This run uses the IHP SG13G2 PDK with a modified .lib file. The gates' delay, capacitance and power values were changed, so the results differ from those of the original IHP SG13G2. The other PDK files (.lef, .gds, wire RC) are unchanged.

[src/rtl/jk_cmd_seq.sv]
// jk_cmd_seq: queues timed J/K drive commands, replays them onto a downstream
// JK flip-flop and checks the flop's q against a local model.
module jk_cmd_seq #(
  parameter int unsigned DEPTH = 4,
  parameter int unsigned LEN_W = 4
) (
  input  logic             clk,
  input  logic             rst,
  input  logic             cmd_valid,
  output logic             cmd_ready,
  input  logic [1:0]       cmd_op,
  input  logic [LEN_W-1:0] cmd_len,
  output logic             j,
  output logic             k,
  input  logic             q_fb,
  output logic             busy,
  output logic             done,
  output logic             err
);

  localparam int unsigned AW = $clog2(DEPTH);
  localparam int unsigned PW = AW + 1;

  typedef struct packed {
    logic [1:0]       op;
    logic [LEN_W-1:0] len;
  } cmd_t;

  typedef enum logic {
    IDLE  = 1'b0,
    DRIVE = 1'b1
  } state_t;

  cmd_t             mem_q [DEPTH];
  logic [PW-1:0]    wr_ptr_q, wr_ptr_d;
  logic [PW-1:0]    rd_ptr_q, rd_ptr_d;
  state_t           state_q, state_d;
  logic [LEN_W-1:0] cnt_q, cnt_d;
  logic             j_q, j_d;
  logic             k_q, k_d;
  logic             done_q, done_d;
  logic             exp_q_q, exp_q_d;
  logic             exp_vld_q, exp_vld_d;
  logic             err_q, err_d;

  logic             empty;
  logic             full;
  logic             push;
  logic             pop;
  cmd_t             head;

  // Occupancy flags from the extra wrap bit on each pointer.
  assign empty = (wr_ptr_q == rd_ptr_q);
  assign full  = (wr_ptr_q[AW-1:0] == rd_ptr_q[AW-1:0]) &&
                 (wr_ptr_q[AW] != rd_ptr_q[AW]);
  assign push  = cmd_valid && !full;
  assign head  = mem_q[rd_ptr_q[AW-1:0]];

  assign wr_ptr_d = wr_ptr_q + PW'(push);
  assign rd_ptr_d = rd_ptr_q + PW'(pop);

  // FIFO storage; contents are don't-care while empty, so no reset.
  always_ff @(posedge clk) begin
    if (push) begin
      mem_q[wr_ptr_q[AW-1:0]] <= cmd_t'({cmd_op, cmd_len});
    end
  end

  // Sequencer next state: pop, load op/count, count down, chain without gaps.
  always_comb begin
    state_d = state_q;
    cnt_d   = cnt_q;
    j_d     = j_q;
    k_d     = k_q;
    pop     = 1'b0;
    case (state_q)
      IDLE: begin
        j_d = 1'b0;
        k_d = 1'b0;
        if (!empty) begin
          pop        = 1'b1;
          state_d    = DRIVE;
          cnt_d      = head.len;
          {j_d, k_d} = head.op;
        end
      end
      DRIVE: begin
        if (cnt_q != '0) begin
          cnt_d = cnt_q - LEN_W'(1);
        end else if (!empty) begin
          pop        = 1'b1;
          cnt_d      = head.len;
          {j_d, k_d} = head.op;
        end else begin
          state_d = IDLE;
          j_d     = 1'b0;
          k_d     = 1'b0;
        end
      end
      default: begin
        state_d = IDLE;
        j_d     = 1'b0;
        k_d     = 1'b0;
      end
    endcase
    // done lines up with the final drive cycle of whatever command is loaded.
    done_d = (state_d == DRIVE) && (cnt_d == '0);
  end

  // Downstream-q model and sticky mismatch flag, driven by the registered j/k.
  always_comb begin
    exp_q_d   = (j_q & ~exp_q_q) | (~k_q & exp_q_q);
    exp_vld_d = exp_vld_q | (j_q ^ k_q);
    err_d     = err_q | (exp_vld_q & (q_fb ^ exp_q_q));
  end

  // State register; reset wins over any push, pop or drive.
  always_ff @(posedge clk) begin
    if (rst) begin
      wr_ptr_q  <= '0;
      rd_ptr_q  <= '0;
      state_q   <= IDLE;
      cnt_q     <= '0;
      j_q       <= 1'b0;
      k_q       <= 1'b0;
      done_q    <= 1'b0;
      exp_q_q   <= 1'b0;
      exp_vld_q <= 1'b0;
      err_q     <= 1'b0;
    end else begin
      wr_ptr_q  <= wr_ptr_d;
      rd_ptr_q  <= rd_ptr_d;
      state_q   <= state_d;
      cnt_q     <= cnt_d;
      j_q       <= j_d;
      k_q       <= k_d;
      done_q    <= done_d;
      exp_q_q   <= exp_q_d;
      exp_vld_q <= exp_vld_d;
      err_q     <= err_d;
    end
  end

  assign cmd_ready = !full;
  assign busy      = (state_q == DRIVE) || !empty;
  assign j         = j_q;
  assign k         = k_q;
  assign done      = done_q;
  assign err       = err_q;

endmodule

[config.mk]
export PLATFORM = ihp-sg13g2
export DESIGN_NAME = jk_cmd_seq
export DESIGN_NICKNAME = d
export VERILOG_FILES = /design/src/rtl/jk_cmd_seq.sv
export SDC_FILE = /design/constraint.sdc
export NUM_CORES = 1
export LEC_CHECK = 0
export BUFFER_PORTS_ARGS = -buffer_cell sg13g2_buf_2
export CAP_MARGIN = 20
export CORE_UTILIZATION = 63
export DETAILED_ROUTE_END_ITERATION = 10
export LIB_FILES = /design/modified/sg13g2_stdcell_typ_1p20V_25C.lib
export PLACE_DENSITY = 0.84
export SLEW_MARGIN = 20
export SYNTH_ARGS = -nofsm -noshare
export SYNTH_HDL_FRONTEND = slang
export SYNTH_SLANG_ARGS = --single-unit
[constraint.sdc]
create_clock -name clk -period 4 [get_ports clk]
set_clock_uncertainty 0.2 [all_clocks]
set_input_delay 1.2 -clock clk [delete_from_list [all_inputs] [get_ports clk]]
set_output_delay 1.2 -clock clk [all_outputs]
set_load 0.05 [all_outputs]
[ihp-sg13g2_excerpts/config.mk]
# From ihp-sg13g2/config.mk (excerpt)
# A value set with ?= is a default, which the design's own settings replace.
export DONT_USE_CELLS += \
sg13g2_lgcp_1 \
sg13g2_sighold \
sg13g2_slgcp_1 \
sg13g2_dfrbp_2
export IO_PLACER_V ?= Metal2
export IO_PLACER_H ?= Metal3
export MIN_ROUTING_LAYER    ?= Metal2
export MAX_ROUTING_LAYER    ?= Metal5
[ihp-sg13g2_excerpts/tech.lef]
# From ihp-sg13g2/lef/sg13g2_tech.lef (excerpt)
LAYER Metal2
  TYPE ROUTING ;
  DIRECTION VERTICAL ;
  PITCH 0.48 ;
  WIDTH 0.20 ;
END Metal2
LAYER Metal3
  TYPE ROUTING ;
  DIRECTION HORIZONTAL ;
  PITCH 0.42 ;
  WIDTH 0.20 ;
END Metal3
LAYER Metal4
  TYPE ROUTING ;
  DIRECTION VERTICAL ;
  PITCH 0.48 ;
  WIDTH 0.20 ;
END Metal4
LAYER Metal5
  TYPE ROUTING ;
  DIRECTION HORIZONTAL ;
  PITCH 0.42 ;
  WIDTH 0.20 ;
END Metal5
# From ihp-sg13g2/lef/sg13g2_stdcell.lef (excerpt)
SITE CoreSite
  CLASS CORE ;
  SIZE 0.48 BY 3.78 ;
END CoreSite
[ihp-sg13g2_excerpts/setRC.tcl]
# From ihp-sg13g2/setRC.tcl (excerpt)
# kohm/um and pF/um, for estimates until the routed wires are extracted.
set_layer_rc -layer Metal2 -resistance 2.53519E-03 -capacitance 1.69121E-04
set_layer_rc -layer Metal3 -resistance 1.54329E-03 -capacitance 1.82832E-04
set_layer_rc -layer Metal4 -resistance 6.31424E-04 -capacitance 1.66454E-04
set_layer_rc -layer Metal5 -resistance 6.84051E-04 -capacitance 8.57431E-05
set_wire_rc -signal -resistance 2.07259E-03 -capacitance 1.73072E-04
set_wire_rc -clock -resistance 2.48603E-03 -capacitance 1.44812E-04
[ihp-sg13g2_excerpts/modified/cells.lib]
/* Modified .lib (not the original IHP SG13G2 values) */
/* Excerpt of the modified library that the flow read. It holds, for a selection of cell families,
   the type with the most instances after synthesis. Some cells of the worst setup path after
   synthesis are included. Some of that path's arcs have their delay table, with only the index
   points near the path's slews and loads. The other tables are samples, cut to their first index
   points. Other cells, attributes and tables are omitted. */
/* /design/modified/sg13g2_stdcell_typ_1p20V_25C.lib (modified) */
library (sg13g2_stdcell_typ_1p20V_25C) {
  delay_model : table_lookup;
  capacitive_load_unit (1,pf);
  leakage_power_unit : "1pW";
  time_unit : "1ns";
  voltage_unit : "1V";
  nom_voltage : 1.2;
  power_lut_template (POWER_7x7ds1) {
    variable_1 : input_transition_time;
    variable_2 : total_output_net_capacitance;
  }
  lu_table_template (TIMING_DELAY_7x7ds1) {
    variable_1 : input_net_transition;
    variable_2 : total_output_net_capacitance;
  }
  power_lut_template (passive_POWER_7x1ds1) {
    variable_1 : input_transition_time;
  }
  cell (sg13g2_a21oi_1) {
    area : 9.072;
    cell_leakage_power : 99.595;
    pin (Y) {
      direction : "output";
      function : "!((A1*A2)+B1)";
      max_capacitance : 0.3;
      timing () {
        related_pin : "A1";
        timing_sense : negative_unate;
        timing_type : combinational;
        cell_rise (TIMING_DELAY_7x7ds1) {
          index_1 ("0.0186, 0.0966, 0.174");
          index_2 ("0.001, 0.0234, 0.039");
          values ( \
            "0.0492557, 0.187638, 0.282173", \
            "0.0762802, 0.22172, 0.3167", \
            "0.0910734, 0.250375, 0.346563" \
          );
        }
      }
    }
    pin (A1) {
      direction : "input";
      capacitance : 0.00349615;
      rise_capacitance : 0.00346367;
      fall_capacitance : 0.00352863;
    }
    pin (A2) {
      direction : "input";
      capacitance : 0.00353741;
      rise_capacitance : 0.00359115;
      fall_capacitance : 0.00348367;
    }
    pin (B1) {
      direction : "input";
      capacitance : 0.00333882;
      rise_capacitance : 0.00342061;
      fall_capacitance : 0.00325704;
    }
  }
  cell (sg13g2_and2_1) {
    area : 9.072;
    cell_leakage_power : 89.4465;
    pin (X) {
      direction : "output";
      function : "(A*B)";
      max_capacitance : 0.3;
    }
    pin (A) {
      direction : "input";
      capacitance : 0.00223745;
      rise_capacitance : 0.00223905;
      fall_capacitance : 0.00223585;
    }
    pin (B) {
      direction : "input";
      capacitance : 0.00223179;
      rise_capacitance : 0.00227876;
      fall_capacitance : 0.00218481;
    }
  }
  cell (sg13g2_and3_1) {
    area : 12.7008;
    pin (X) {
      direction : "output";
      function : "(A*B*C)";
      max_capacitance : 0.3;
      timing () {
        related_pin : "B";
        timing_sense : positive_unate;
        timing_type : combinational;
        cell_rise (TIMING_DELAY_7x7ds1) {
          index_1 ("0.0966, 0.174, 0.3294");
          index_2 ("0.001, 0.0234");
          values ( \
            "0.160928, 0.255402", \
            "0.189169, 0.285707", \
            "0.231293, 0.33169" \
          );
        }
      }
    }
    pin (A) {
      direction : "input";
      capacitance : 0.00223143;
      rise_capacitance : 0.00222517;
      fall_capacitance : 0.00223769;
    }
    pin (B) {
      direction : "input";
      capacitance : 0.00221268;
      rise_capacitance : 0.00224975;
      fall_capacitance : 0.00217562;
    }
    pin (C) {
      direction : "input";
      capacitance : 0.00221978;
      rise_capacitance : 0.00226742;
      fall_capacitance : 0.00217215;
    }
  }
  cell (sg13g2_buf_16) {
    area : 45.36;
    pin (X) {
      direction : "output";
      function : "A";
      max_capacitance : 4.8;
      timing () {
        related_pin : "A";
        timing_sense : positive_unate;
        timing_type : combinational;
        cell_rise (TIMING_DELAY_7x7ds1) {
          index_1 ("0.0186, 0.0966");
          index_2 ("0.001, 0.3744");
          values ( \
            "0.0537308, 0.124744", \
            "0.0898656, 0.162025" \
          );
        }
      }
    }
    pin (A) {
      direction : "input";
      capacitance : 0.0155154;
      rise_capacitance : 0.0157756;
      fall_capacitance : 0.0152552;
    }
  }
  cell (sg13g2_buf_8) {
    area : 23.5872;
    cell_leakage_power : 512.591;
    pin (X) {
      direction : "output";
      function : "A";
      max_capacitance : 2.4;
      timing () {
        related_pin : "A";
        timing_sense : positive_unate;
        timing_type : combinational;
        cell_rise (TIMING_DELAY_7x7ds1) {
          index_1 ("0.0186, 0.0966, 0.174");
          index_2 ("0.001, 0.1872, 0.312");
          values ( \
            "0.0536356, 0.123563, 0.165675", \
            "0.0899314, 0.160987, 0.202956", \
            "0.113545, 0.186486, 0.228365" \
          );
        }
      }
    }
    pin (A) {
      direction : "input";
      capacitance : 0.00779486;
      rise_capacitance : 0.00792505;
      fall_capacitance : 0.00766468;
    }
  }
  cell (sg13g2_dfrbpq_1) {
    area : 48.9888;
    cell_leakage_power : 464.57;
    pin (Q) {
      direction : "output";
      function : "IQ";
      max_capacitance : 0.3;
      timing () {
        related_pin : "CLK";
        timing_sense : non_unate;
        timing_type : rising_edge;
        cell_rise (TIMING_DELAY_7x7ds1) {
          index_1 ("0.0186, 0.0966");
          index_2 ("0.001, 0.0234");
          values ( \
            "0.112545, 0.15952", \
            "0.139596, 0.186985" \
          );
        }
      }
    }
    pin (CLK) {
      direction : "input";
      capacitance : 0.00296356;
      rise_capacitance : 0.0031772;
      fall_capacitance : 0.0027143;
      internal_power () {
        rise_power (passive_POWER_7x1ds1) {
          index_1 ("0.0186, 0.0966, 0.174");
          values ( \
            "0.00762229, 0.00735574, 0.00737396" \
          );
        }
      }
    }
    pin (D) {
      direction : "input";
      capacitance : 0.00151899;
      rise_capacitance : 0.0015082;
      fall_capacitance : 0.0015298;
    }
    pin (RESET_B) {
      direction : "input";
      capacitance : 0.00544273;
      rise_capacitance : 0.00545335;
      fall_capacitance : 0.00543387;
    }
    ff (IQ,IQN) {
      clear : "RESET_B'";
      clocked_on : "CLK";
      next_state : "D";
    }
  }
  cell (sg13g2_inv_1) {
    area : 5.4432;
    cell_leakage_power : 56.0728;
    pin (Y) {
      direction : "output";
      function : "!(A)";
      max_capacitance : 0.3;
      timing () {
        related_pin : "A";
        timing_sense : negative_unate;
        timing_type : combinational;
        cell_rise (TIMING_DELAY_7x7ds1) {
          index_1 ("0.0186, 0.0966");
          index_2 ("0.001, 0.0234");
          values ( \
            "0.0183026, 0.0755582", \
            "0.0354517, 0.113367" \
          );
        }
      }
    }
    pin (A) {
      direction : "input";
      capacitance : 0.0028101;
      rise_capacitance : 0.00286082;
      fall_capacitance : 0.0027594;
    }
  }
  cell (sg13g2_mux2_1) {
    area : 18.144;
    cell_leakage_power : 226.632;
    pin (X) {
      direction : "output";
      function : "(!S*A0)+(S*A1)";
      max_capacitance : 0.3;
      timing () {
        related_pin : "A0";
        timing_sense : positive_unate;
        timing_type : combinational;
        cell_rise (TIMING_DELAY_7x7ds1) {
          index_1 ("0.0186, 0.0966");
          index_2 ("0.001, 0.0234, 0.039");
          values ( \
            "0.0676534, 0.128128, 0.16614", \
            "0.0980647, 0.158824, 0.196918" \
          );
        }
      }
      internal_power () {
        related_pin : "S";
        rise_power (POWER_7x7ds1) {
          index_1 ("0.0186, 0.0966");
          index_2 ("0.001, 0.0234");
          values ( \
            "0.008986, 0.0093628", \
            "0.00889558, 0.00925326" \
          );
        }
      }
    }
    pin (A0) {
      direction : "input";
      capacitance : 0.00294738;
      rise_capacitance : 0.00299239;
      fall_capacitance : 0.00290236;
    }
    pin (A1) {
      direction : "input";
      capacitance : 0.00305769;
      rise_capacitance : 0.00310251;
      fall_capacitance : 0.00301286;
    }
    pin (S) {
      direction : "input";
      capacitance : 0.00535333;
      rise_capacitance : 0.00540239;
      fall_capacitance : 0.00530427;
    }
  }
  cell (sg13g2_nand2b_1) {
    area : 9.072;
    cell_leakage_power : 77.1708;
    pin (Y) {
      direction : "output";
      function : "!(!A_N*B)";
      max_capacitance : 0.3;
      timing () {
        related_pin : "B";
        timing_sense : negative_unate;
        timing_type : combinational;
        cell_fall (TIMING_DELAY_7x7ds1) {
          index_1 ("0.0186, 0.0966");
          index_2 ("0.039, 0.0648");
          values ( \
            "0.172887, 0.265807", \
            "0.204905, 0.29821" \
          );
        }
      }
    }
    pin (A_N) {
      direction : "input";
      capacitance : 0.00255609;
      rise_capacitance : 0.00259019;
      fall_capacitance : 0.00252198;
    }
    pin (B) {
      direction : "input";
      capacitance : 0.00344892;
      rise_capacitance : 0.00358383;
      fall_capacitance : 0.00331403;
    }
  }
  cell (sg13g2_nor2_1) {
    area : 7.2576;
    cell_leakage_power : 49.7541;
    pin (Y) {
      direction : "output";
      function : "!(A+B)";
      max_capacitance : 0.3;
      timing () {
        related_pin : "A";
        timing_sense : negative_unate;
        timing_type : combinational;
        cell_rise (TIMING_DELAY_7x7ds1) {
          index_1 ("0.0186, 0.0966");
          index_2 ("0.001, 0.0234, 0.039");
          values ( \
            "0.0419479, 0.172917, 0.262696", \
            "0.0656106, 0.20404, 0.294121" \
          );
        }
      }
      internal_power () {
        related_pin : "B";
        rise_power (POWER_7x7ds1) {
          index_1 ("0.0186, 0.0966");
          index_2 ("0.001, 0.0234, 0.039");
          values ( \
            "0.00176056, 0.00208986, 0.00209184", \
            "0.00169482, 0.00189022, 0.00191822" \
          );
        }
      }
    }
    pin (A) {
      direction : "input";
      capacitance : 0.00377044;
      rise_capacitance : 0.0037351;
      fall_capacitance : 0.00380578;
    }
    pin (B) {
      direction : "input";
      capacitance : 0.00361963;
      rise_capacitance : 0.00371103;
      fall_capacitance : 0.00352822;
    }
  }
  cell (sg13g2_o21ai_1) {
    area : 9.072;
    cell_leakage_power : 92.4472;
    pin (Y) {
      direction : "output";
      function : "!((A1+A2)*B1)";
      max_capacitance : 0.3;
      timing () {
        related_pin : "A1";
        timing_sense : negative_unate;
        timing_type : combinational;
        cell_rise (TIMING_DELAY_7x7ds1) {
          index_1 ("0.0186, 0.0966, 0.174");
          index_2 ("0.001, 0.0234, 0.039");
          values ( \
            "0.05481, 0.183374, 0.271407", \
            "0.0781856, 0.209946, 0.298211", \
            "0.0933849, 0.232687, 0.321275" \
          );
        }
      }
    }
    pin (A1) {
      direction : "input";
      capacitance : 0.00401214;
      rise_capacitance : 0.00412237;
      fall_capacitance : 0.00390191;
    }
    pin (A2) {
      direction : "input";
      capacitance : 0.00397531;
      rise_capacitance : 0.00419777;
      fall_capacitance : 0.00375286;
    }
    pin (B1) {
      direction : "input";
      capacitance : 0.00381946;
      rise_capacitance : 0.00392655;
      fall_capacitance : 0.00371237;
    }
  }
  cell (sg13g2_or2_1) {
    area : 9.072;
    cell_leakage_power : 58.5964;
    pin (X) {
      direction : "output";
      function : "(A+B)";
      max_capacitance : 0.3;
      timing () {
        related_pin : "A";
        timing_sense : positive_unate;
        timing_type : combinational;
        cell_rise (TIMING_DELAY_7x7ds1) {
          index_1 ("0.0186, 0.0966");
          index_2 ("0.001, 0.0234");
          values ( \
            "0.0552394, 0.119894", \
            "0.0916598, 0.156827" \
          );
        }
      }
    }
    pin (A) {
      direction : "input";
      capacitance : 0.00283906;
      rise_capacitance : 0.00282819;
      fall_capacitance : 0.00284992;
    }
    pin (B) {
      direction : "input";
      capacitance : 0.00264169;
      rise_capacitance : 0.0027013;
      fall_capacitance : 0.00258206;
    }
  }
  cell (sg13g2_tiehi) {
    area : 7.2576;
    cell_leakage_power : 29.6137;
    pin (L_HI) {
      direction : "output";
      function : "1";
    }
  }
  cell (sg13g2_xnor2_1) {
    area : 14.5152;
    cell_leakage_power : 103.227;
    pin (Y) {
      direction : "output";
      function : "!(A^B)";
      max_capacitance : 0.3;
      timing () {
        related_pin : "A";
        timing_sense : non_unate;
        timing_type : combinational;
        cell_rise (TIMING_DELAY_7x7ds1) {
          index_1 ("0.0186, 0.0966");
          index_2 ("0.001, 0.0234");
          values ( \
            "0.0723468, 0.247932", \
            "0.108977, 0.290715" \
          );
        }
      }
    }
    pin (A) {
      direction : "input";
      capacitance : 0.00494718;
      rise_capacitance : 0.00497638;
      fall_capacitance : 0.00491797;
    }
    pin (B) {
      direction : "input";
      capacitance : 0.00447771;
      rise_capacitance : 0.00449646;
      fall_capacitance : 0.00445897;
    }
  }
}
Results with the modified .lib:
=== After elaboration in Yosys (flattened, before gate mapping) ===
Memory sizes are Yosys's and may differ from the RTL's. A register that Yosys moved wholly into a read port is not among the register bits.
Cells that the tools add are included.

* Register bits after elaboration: 17
* RAM bits: 24
* Bits of input ports: 10
* Output and inout port bits: 6
* Word-level logic and storage cells: 54
* Memories: 1

* $add $sub $neg: 3
* Eq/ne operators: 4
* Multiplexer cells: 17
* Bitwise gates (word level): 11
* Reduce and logical (&&, ||, !) cells: 8

{| class="wikitable"
|+ Memories
! name !! words !! width !! rd ports !! clocked after Yosys merged registers in !! write ports !! line !! RTL
|-
| mem_q || 4 || 6 || 1 || 1 || 1 || 34 || <nowiki>cmd_t mem_q [DEPTH];</nowiki>
|}

{| class="wikitable"
|+ Operators with widths
! kind !! number
|-
| 1-bit two-way mux || 9
|-
| 4-bit two-way mux || 2
|-
| 1-bit one-hot mux with 2 select lines || 4
|-
| 4-bit one-hot mux with 2 select lines || 1
|-
| 3-bit by 1-bit adder with 3-bit output || 2
|-
| 4-bit logical NOT || 1
|-
| 4-bit nonzero test || 1
|-
| 4-bit by 1-bit subtractor with 4-bit output, second input constant || 1
|-
| 1-bit AND || 3
|-
| 3-bit equality test || 1
|-
| 1-bit logical AND || 3
|-
| 1-bit NOT || 3
|-
| 1-bit OR || 3
|-
| 2-bit equality test || 1
|-
| 1-bit logical NOT || 2
|-
| 2-bit two-way mux || 1
|-
| 2-bit inequality test, second input constant || 1
|-
| 1-bit XOR || 2
|-
| 1-bit logical OR || 1
|-
| 1-bit inequality test || 1
|}

=== Logic depth before layout (Yosys ltp) ===
* Depth in word-level cells: 6
* Gate-level depth with buffers: 7
* Depth with buffers taken out: 5

=== Least setup slack after synthesis ===
Ideal clock, no wire load.

* Path type: register to output
* Start: reg rd_ptr_q[0]
* End: out busy
* Arrival: 0.906 ns
* Data required time: 2.600 ns
* Slack: 1.694 ns
* Cell stages (with the launch flop): 6
* Buffers on the path: 2
* Path through: dfrbpq_1 buf_16 xnor2_1 and3_1 buf_8 nand2b_1

* Longest elaborated chain between the ends: 3

{| class="wikitable"
|+ RTL lines
! item !! line !! RTL
|-
| start, declared || 36 || <nowiki>logic [PW-1:0] rd_ptr_q, rd_ptr_d;</nowiki>
|-
| start signal, assigned || 132 || <nowiki>rd_ptr_q <= rd_ptr_d;</nowiki>
|-
| 3-bit equality test || 53 || <nowiki>assign empty = (wr_ptr_q == rd_ptr_q);</nowiki>
|-
| 1-bit logical NOT || 145 || <nowiki>assign busy = (state_q == DRIVE) || !empty;</nowiki>
|-
| 1-bit logical OR || 145 ||
|-
| end, declared || 16 || <nowiki>output logic busy,</nowiki>
|}

Every way passes these cells.

=== Final worst setup path ===
Same ends and word-level chain as after synthesis.

=== The excerpt's cells in the synthesized netlist ===
{| class="wikitable"
|+ Cells by type
! cell !! number !! area (µm²)
|-
| dfrbpq_1 || 41 || 2008.5
|-
| mux2_1 || 24 || 435.5
|-
| nor2_1 || 12 || 87.1
|-
| xnor2_1 || 6 || 87.1
|-
| nand2b_1 || 6 || 54.4
|-
| a21oi_1 || 5 || 45.4
|-
| and2_1 || 4 || 36.3
|-
| o21ai_1 || 4 || 36.3
|-
| inv_1 || 4 || 21.8
|-
| buf_8 || 3 || 70.8
|-
| buf_16 || 2 || 90.7
|-
| or2_1 || 2 || 18.1
|-
| and3_1 || 1 || 12.7
|-
| tiehi || 1 || 7.3
|-
| types not in the excerpt (16) || 42 || 622.3
|-
| all cells || 157 || 3634.2
|}

=== Worst setup path after synthesis, arc by arc ===
Ideal clock, no wire load.

* Path type: register to output
* Launch clock arrival: 0.0000 ns

{| class="wikitable"
|+ Arcs
! cell !! pins !! transitions !! input transition (ns) !! load capacitance (pF) !! arc delay (ns) !! output arrival (ns)
|-
| dfrbpq_1 || CLK -> Q || rise -> rise || 0.0000 || 0.0158 || 0.1370 || 0.1370
|-
| buf_16 || A -> X || rise -> rise || 0.0532 || 0.0793 || 0.0848 || 0.2218
|-
| xnor2_1 || A -> Y || rise -> rise || 0.0335 || 0.0116 || 0.1626 || 0.3844
|-
| and3_1 || B -> X || rise -> rise || 0.1720 || 0.0079 || 0.2182 || 0.6026
|-
| buf_8 || A -> X || rise -> rise || 0.0672 || 0.0282 || 0.0866 || 0.6892
|-
| nand2b_1 || B -> Y || rise -> fall || 0.0284 || 0.0500 || 0.2166 || 0.9058
|}

* Arrival: 0.9058 ns
* Data required time: 2.6000 ns
* Slack: 1.6942 ns

Results with the modified .lib:
==> flow_summary.ini <==
[floorplan]
tap_cells = 0
dieArea_mm2 = 0.0123
rows = 19
core_area_mm2 = 0.00541
ioPinCount = 16
start_util_pct = 67.1
die_h_um = 111
die_x_um = 111

[yosys]
ys_seq_area_share_pct = 55.3
synth.distinct_cells = 30
yosys_warnings = 1
syn_area_mm2 = 0.00363
avgSynthCellArea_um2 = 23.1
syn_inst = 157
synth-seq-cells = 41

[timing]
fin_tns_setup_ps = 0
setup_ws_ps = 1370
timing.final.crit_share_pct = 65.7
tightest_slew_ps = 508
hold_viol = 0
rsz0062_at_grt = no
fanout_violations = 0
max_freq_mhz = 380
finalMaxSlewViolations = 0
slew_headroom_pct = 79.8
final-setup-viol-count = 0
layout_min_cycle_time_ps = 2630

[layout]
antenna_cells = 0
fillers = 224
area_growth_pct = 11.9
final_core_util_pct = 75.1
final_cell_area_mm2 = 0.00407
layout.nets = 229
drive_gt1_share_pct = 11.2
final_cell_mix = dfrbpq_1, tiehi, mux2_1, buf_2, nor2_1

[place]
io_buffers = 15
placed_cell_area_mm2 = 0.00390
dp_hpwl_um = 3770
dpl_worst_slack_ps = 1610
place.gp.congestion = 0.454

[cts]
clkTransAtPathRegs_ps = 40
cts_max_level = 3
clkSinkCount = 41
cts_resized = 0
worstSkewPairLatency_ps = 220
cts_tree = done
cts_root_buf = buf_4
holdBufCountCts = 0
cts_setup_buffers = 0
cts_buffers = 9
cts_buffer_depth = 2

[setup_path]
cp-start-kind = flop
worstPathArrival_ps = 1230
critPathBufInv = 1
cp_slowest_cell = and3_1
worstSetupPathType = reg2out
cp_slowest_stage_delay_ps = 340
end_kind = primary output
cpLargestDelayFamily = simple AND/OR/NAND/NOR gates
crit_fanout = 8
worstPathCellList = xnor2_1 -> and3_1 -> nand2b_1 -> buf_2
required_ps = 2600

[detailed_routing]
drt_iter0_markers = 67
vias_per_cell = 5.77
dr.pass1.iters = 4
ant_nets = 0
via_count = 1292
totalWireLength_um = 5020
drc = 0
wl_per_cell_um = 22.4

[power]
ir_drop_uv = 784
p_leak_uw = 0.0693
p_per_area_mw_per_mm2 = 269

[global_routing]
grtUsageTotal_pct = 6.44
grt_overflow = 0
antenna_found_initial = 0
first_global_vias = 1358
grt_pass1_wl_um = 8480
grt_start_max_net_pins = 9

[min_path]
min_path_type = reg2reg

[status]
status = finished, final reports clean

[flow_run]
drv_cap = 0
[registers in the layout, summed over array words and instances (netlist names)]
signal	flops
k	1
exp_q_q	1
cnt_q	4
j	1
state_q	1
wr_ptr_q	3
done	1
rd_ptr_q	3
err	1
exp_vld_q	1
mem_q	24
[path summary, 6_finish.rpt]
path / startpoint / endpoint / slack, ps / cells past startpoint
worst max-delay path: rd_ptr_q[0] / busy / 1370 / 4
worst min-delay path: exp_vld_q / exp_vld_q / 40 / 2
worst max register to register: rd_ptr_q[0] / wr_ptr_q[2] / 2350 / 5
worst min register to register: exp_vld_q / exp_vld_q / 40 / 2
[cell families (layout without fill, tap and decap cells)]
logic type | after synthesis | count (layout) | share of synthesized area (%)
other | 1 | 41 | 0.200
XOR/XNOR | 10 | 10 | 3.99
buffers and inverters | 12 | 39 | 5.89
AO/OA/AOI/OAI | 14 | 14 | 3.99
flip-flops | 41 | 41 | 55.3
multiplexers | 30 | 30 | 18.3
AND/OR/NAND/NOR | 49 | 49 | 12.4
[report_power, final]
part / internal (uW) / switching (uW) / total, uW
clock network: 62.0 / 97.2 / 159
registers: 513 / 63.7 / 576
logic: 172 / 185 / 358
[through the flow]
| stage | hold slack [ps] | std cells | total power [uW] |
|---|---|---|---|
| 2_1_floorplan | 9.23 | 197 | 893 |
| 3_3_place_gp | 20.1 | 208 | 924 |
| 3_5_place_dp | 29.4 | 208 | 938 |
| 4_1_cts | 38.5 | 224 | 1100 |
| 5_1_grt | 56.6 | 224 | 1170 |
| 6_report | 36.7 | 224 | 1090 |
[Yosys cell counts]
| cell type | instances | area, um^2 |
|---|---|---|
| a21oi_1 | 5 | 45.4 |
| or2_1 | 2 | 18.1 |
| nor2_1 | 12 | 87.1 |
| a21o_1 | 1 | 12.7 |
| nand2b_1 | 6 | 54.4 |
| xnor2_1 | 6 | 87.1 |
| nand2_1 | 3 | 21.8 |
| buf_2 | 1 | 9.07 |
| buf_4 | 1 | 14.5 |
| nor4_1 | 2 | 21.8 |
| nand3b_1 | 3 | 38.1 |
| and3_1 | 1 | 12.7 |
| nor3_1 | 4 | 36.3 |
| mux2_1 | 24 | 435 |
| nand4_1 | 4 | 43.5 |
| a22oi_1 | 2 | 21.7 |
| buf_8 | 3 | 70.8 |
| tiehi | 1 | 7.26 |
| xor2_1 | 4 | 58.1 |
| o21ai_1 | 4 | 36.3 |
| nand3_1 | 6 | 54.4 |
| and2_1 | 4 | 36.3 |
| dfrbpq_1 | 41 | 2010 |
| buf_16 | 2 | 90.7 |
| buf_1 | 1 | 7.26 |
| nor2b_1 | 1 | 9.07 |
| inv_1 | 4 | 21.8 |
| nor3_2 | 1 | 16.3 |
| mux4_1 | 6 | 229 |
| a221oi_1 | 2 | 29.0 |
[area by class of cell]
class,instances,area [um^2],share of cell area (%)
multi-input cells,103,1400,34.5
repair buffers,19,165,4.06
inverters,4,21.8,0.535
tie cells,41,298,7.32
flip-flops and latches,41,2010,49.4
clock buffers,9,131,3.21
clock inverters,7,38.1,0.937
[tightest hold or removal path, stage by stage, from the launching register on]
cell      delay, ps
dfrbpq_1        130
inv_1            30
a21oi_1          50
[per-layer routing]
layer | global-route usage, % | share of wire, % | wire (um) | vias up
Metal1 | - | - | - | 689
Metal2 | 17.3 | 57 | 2850 | 587
Metal3 | 9.42 | 42 | 2110 | 16
Metal4 | 0.0393 | 1.2 | 60 | 0
Metal5 | 0 | 0 | 0 | -
Note: power is estimated with default switching activity, not from simulation.
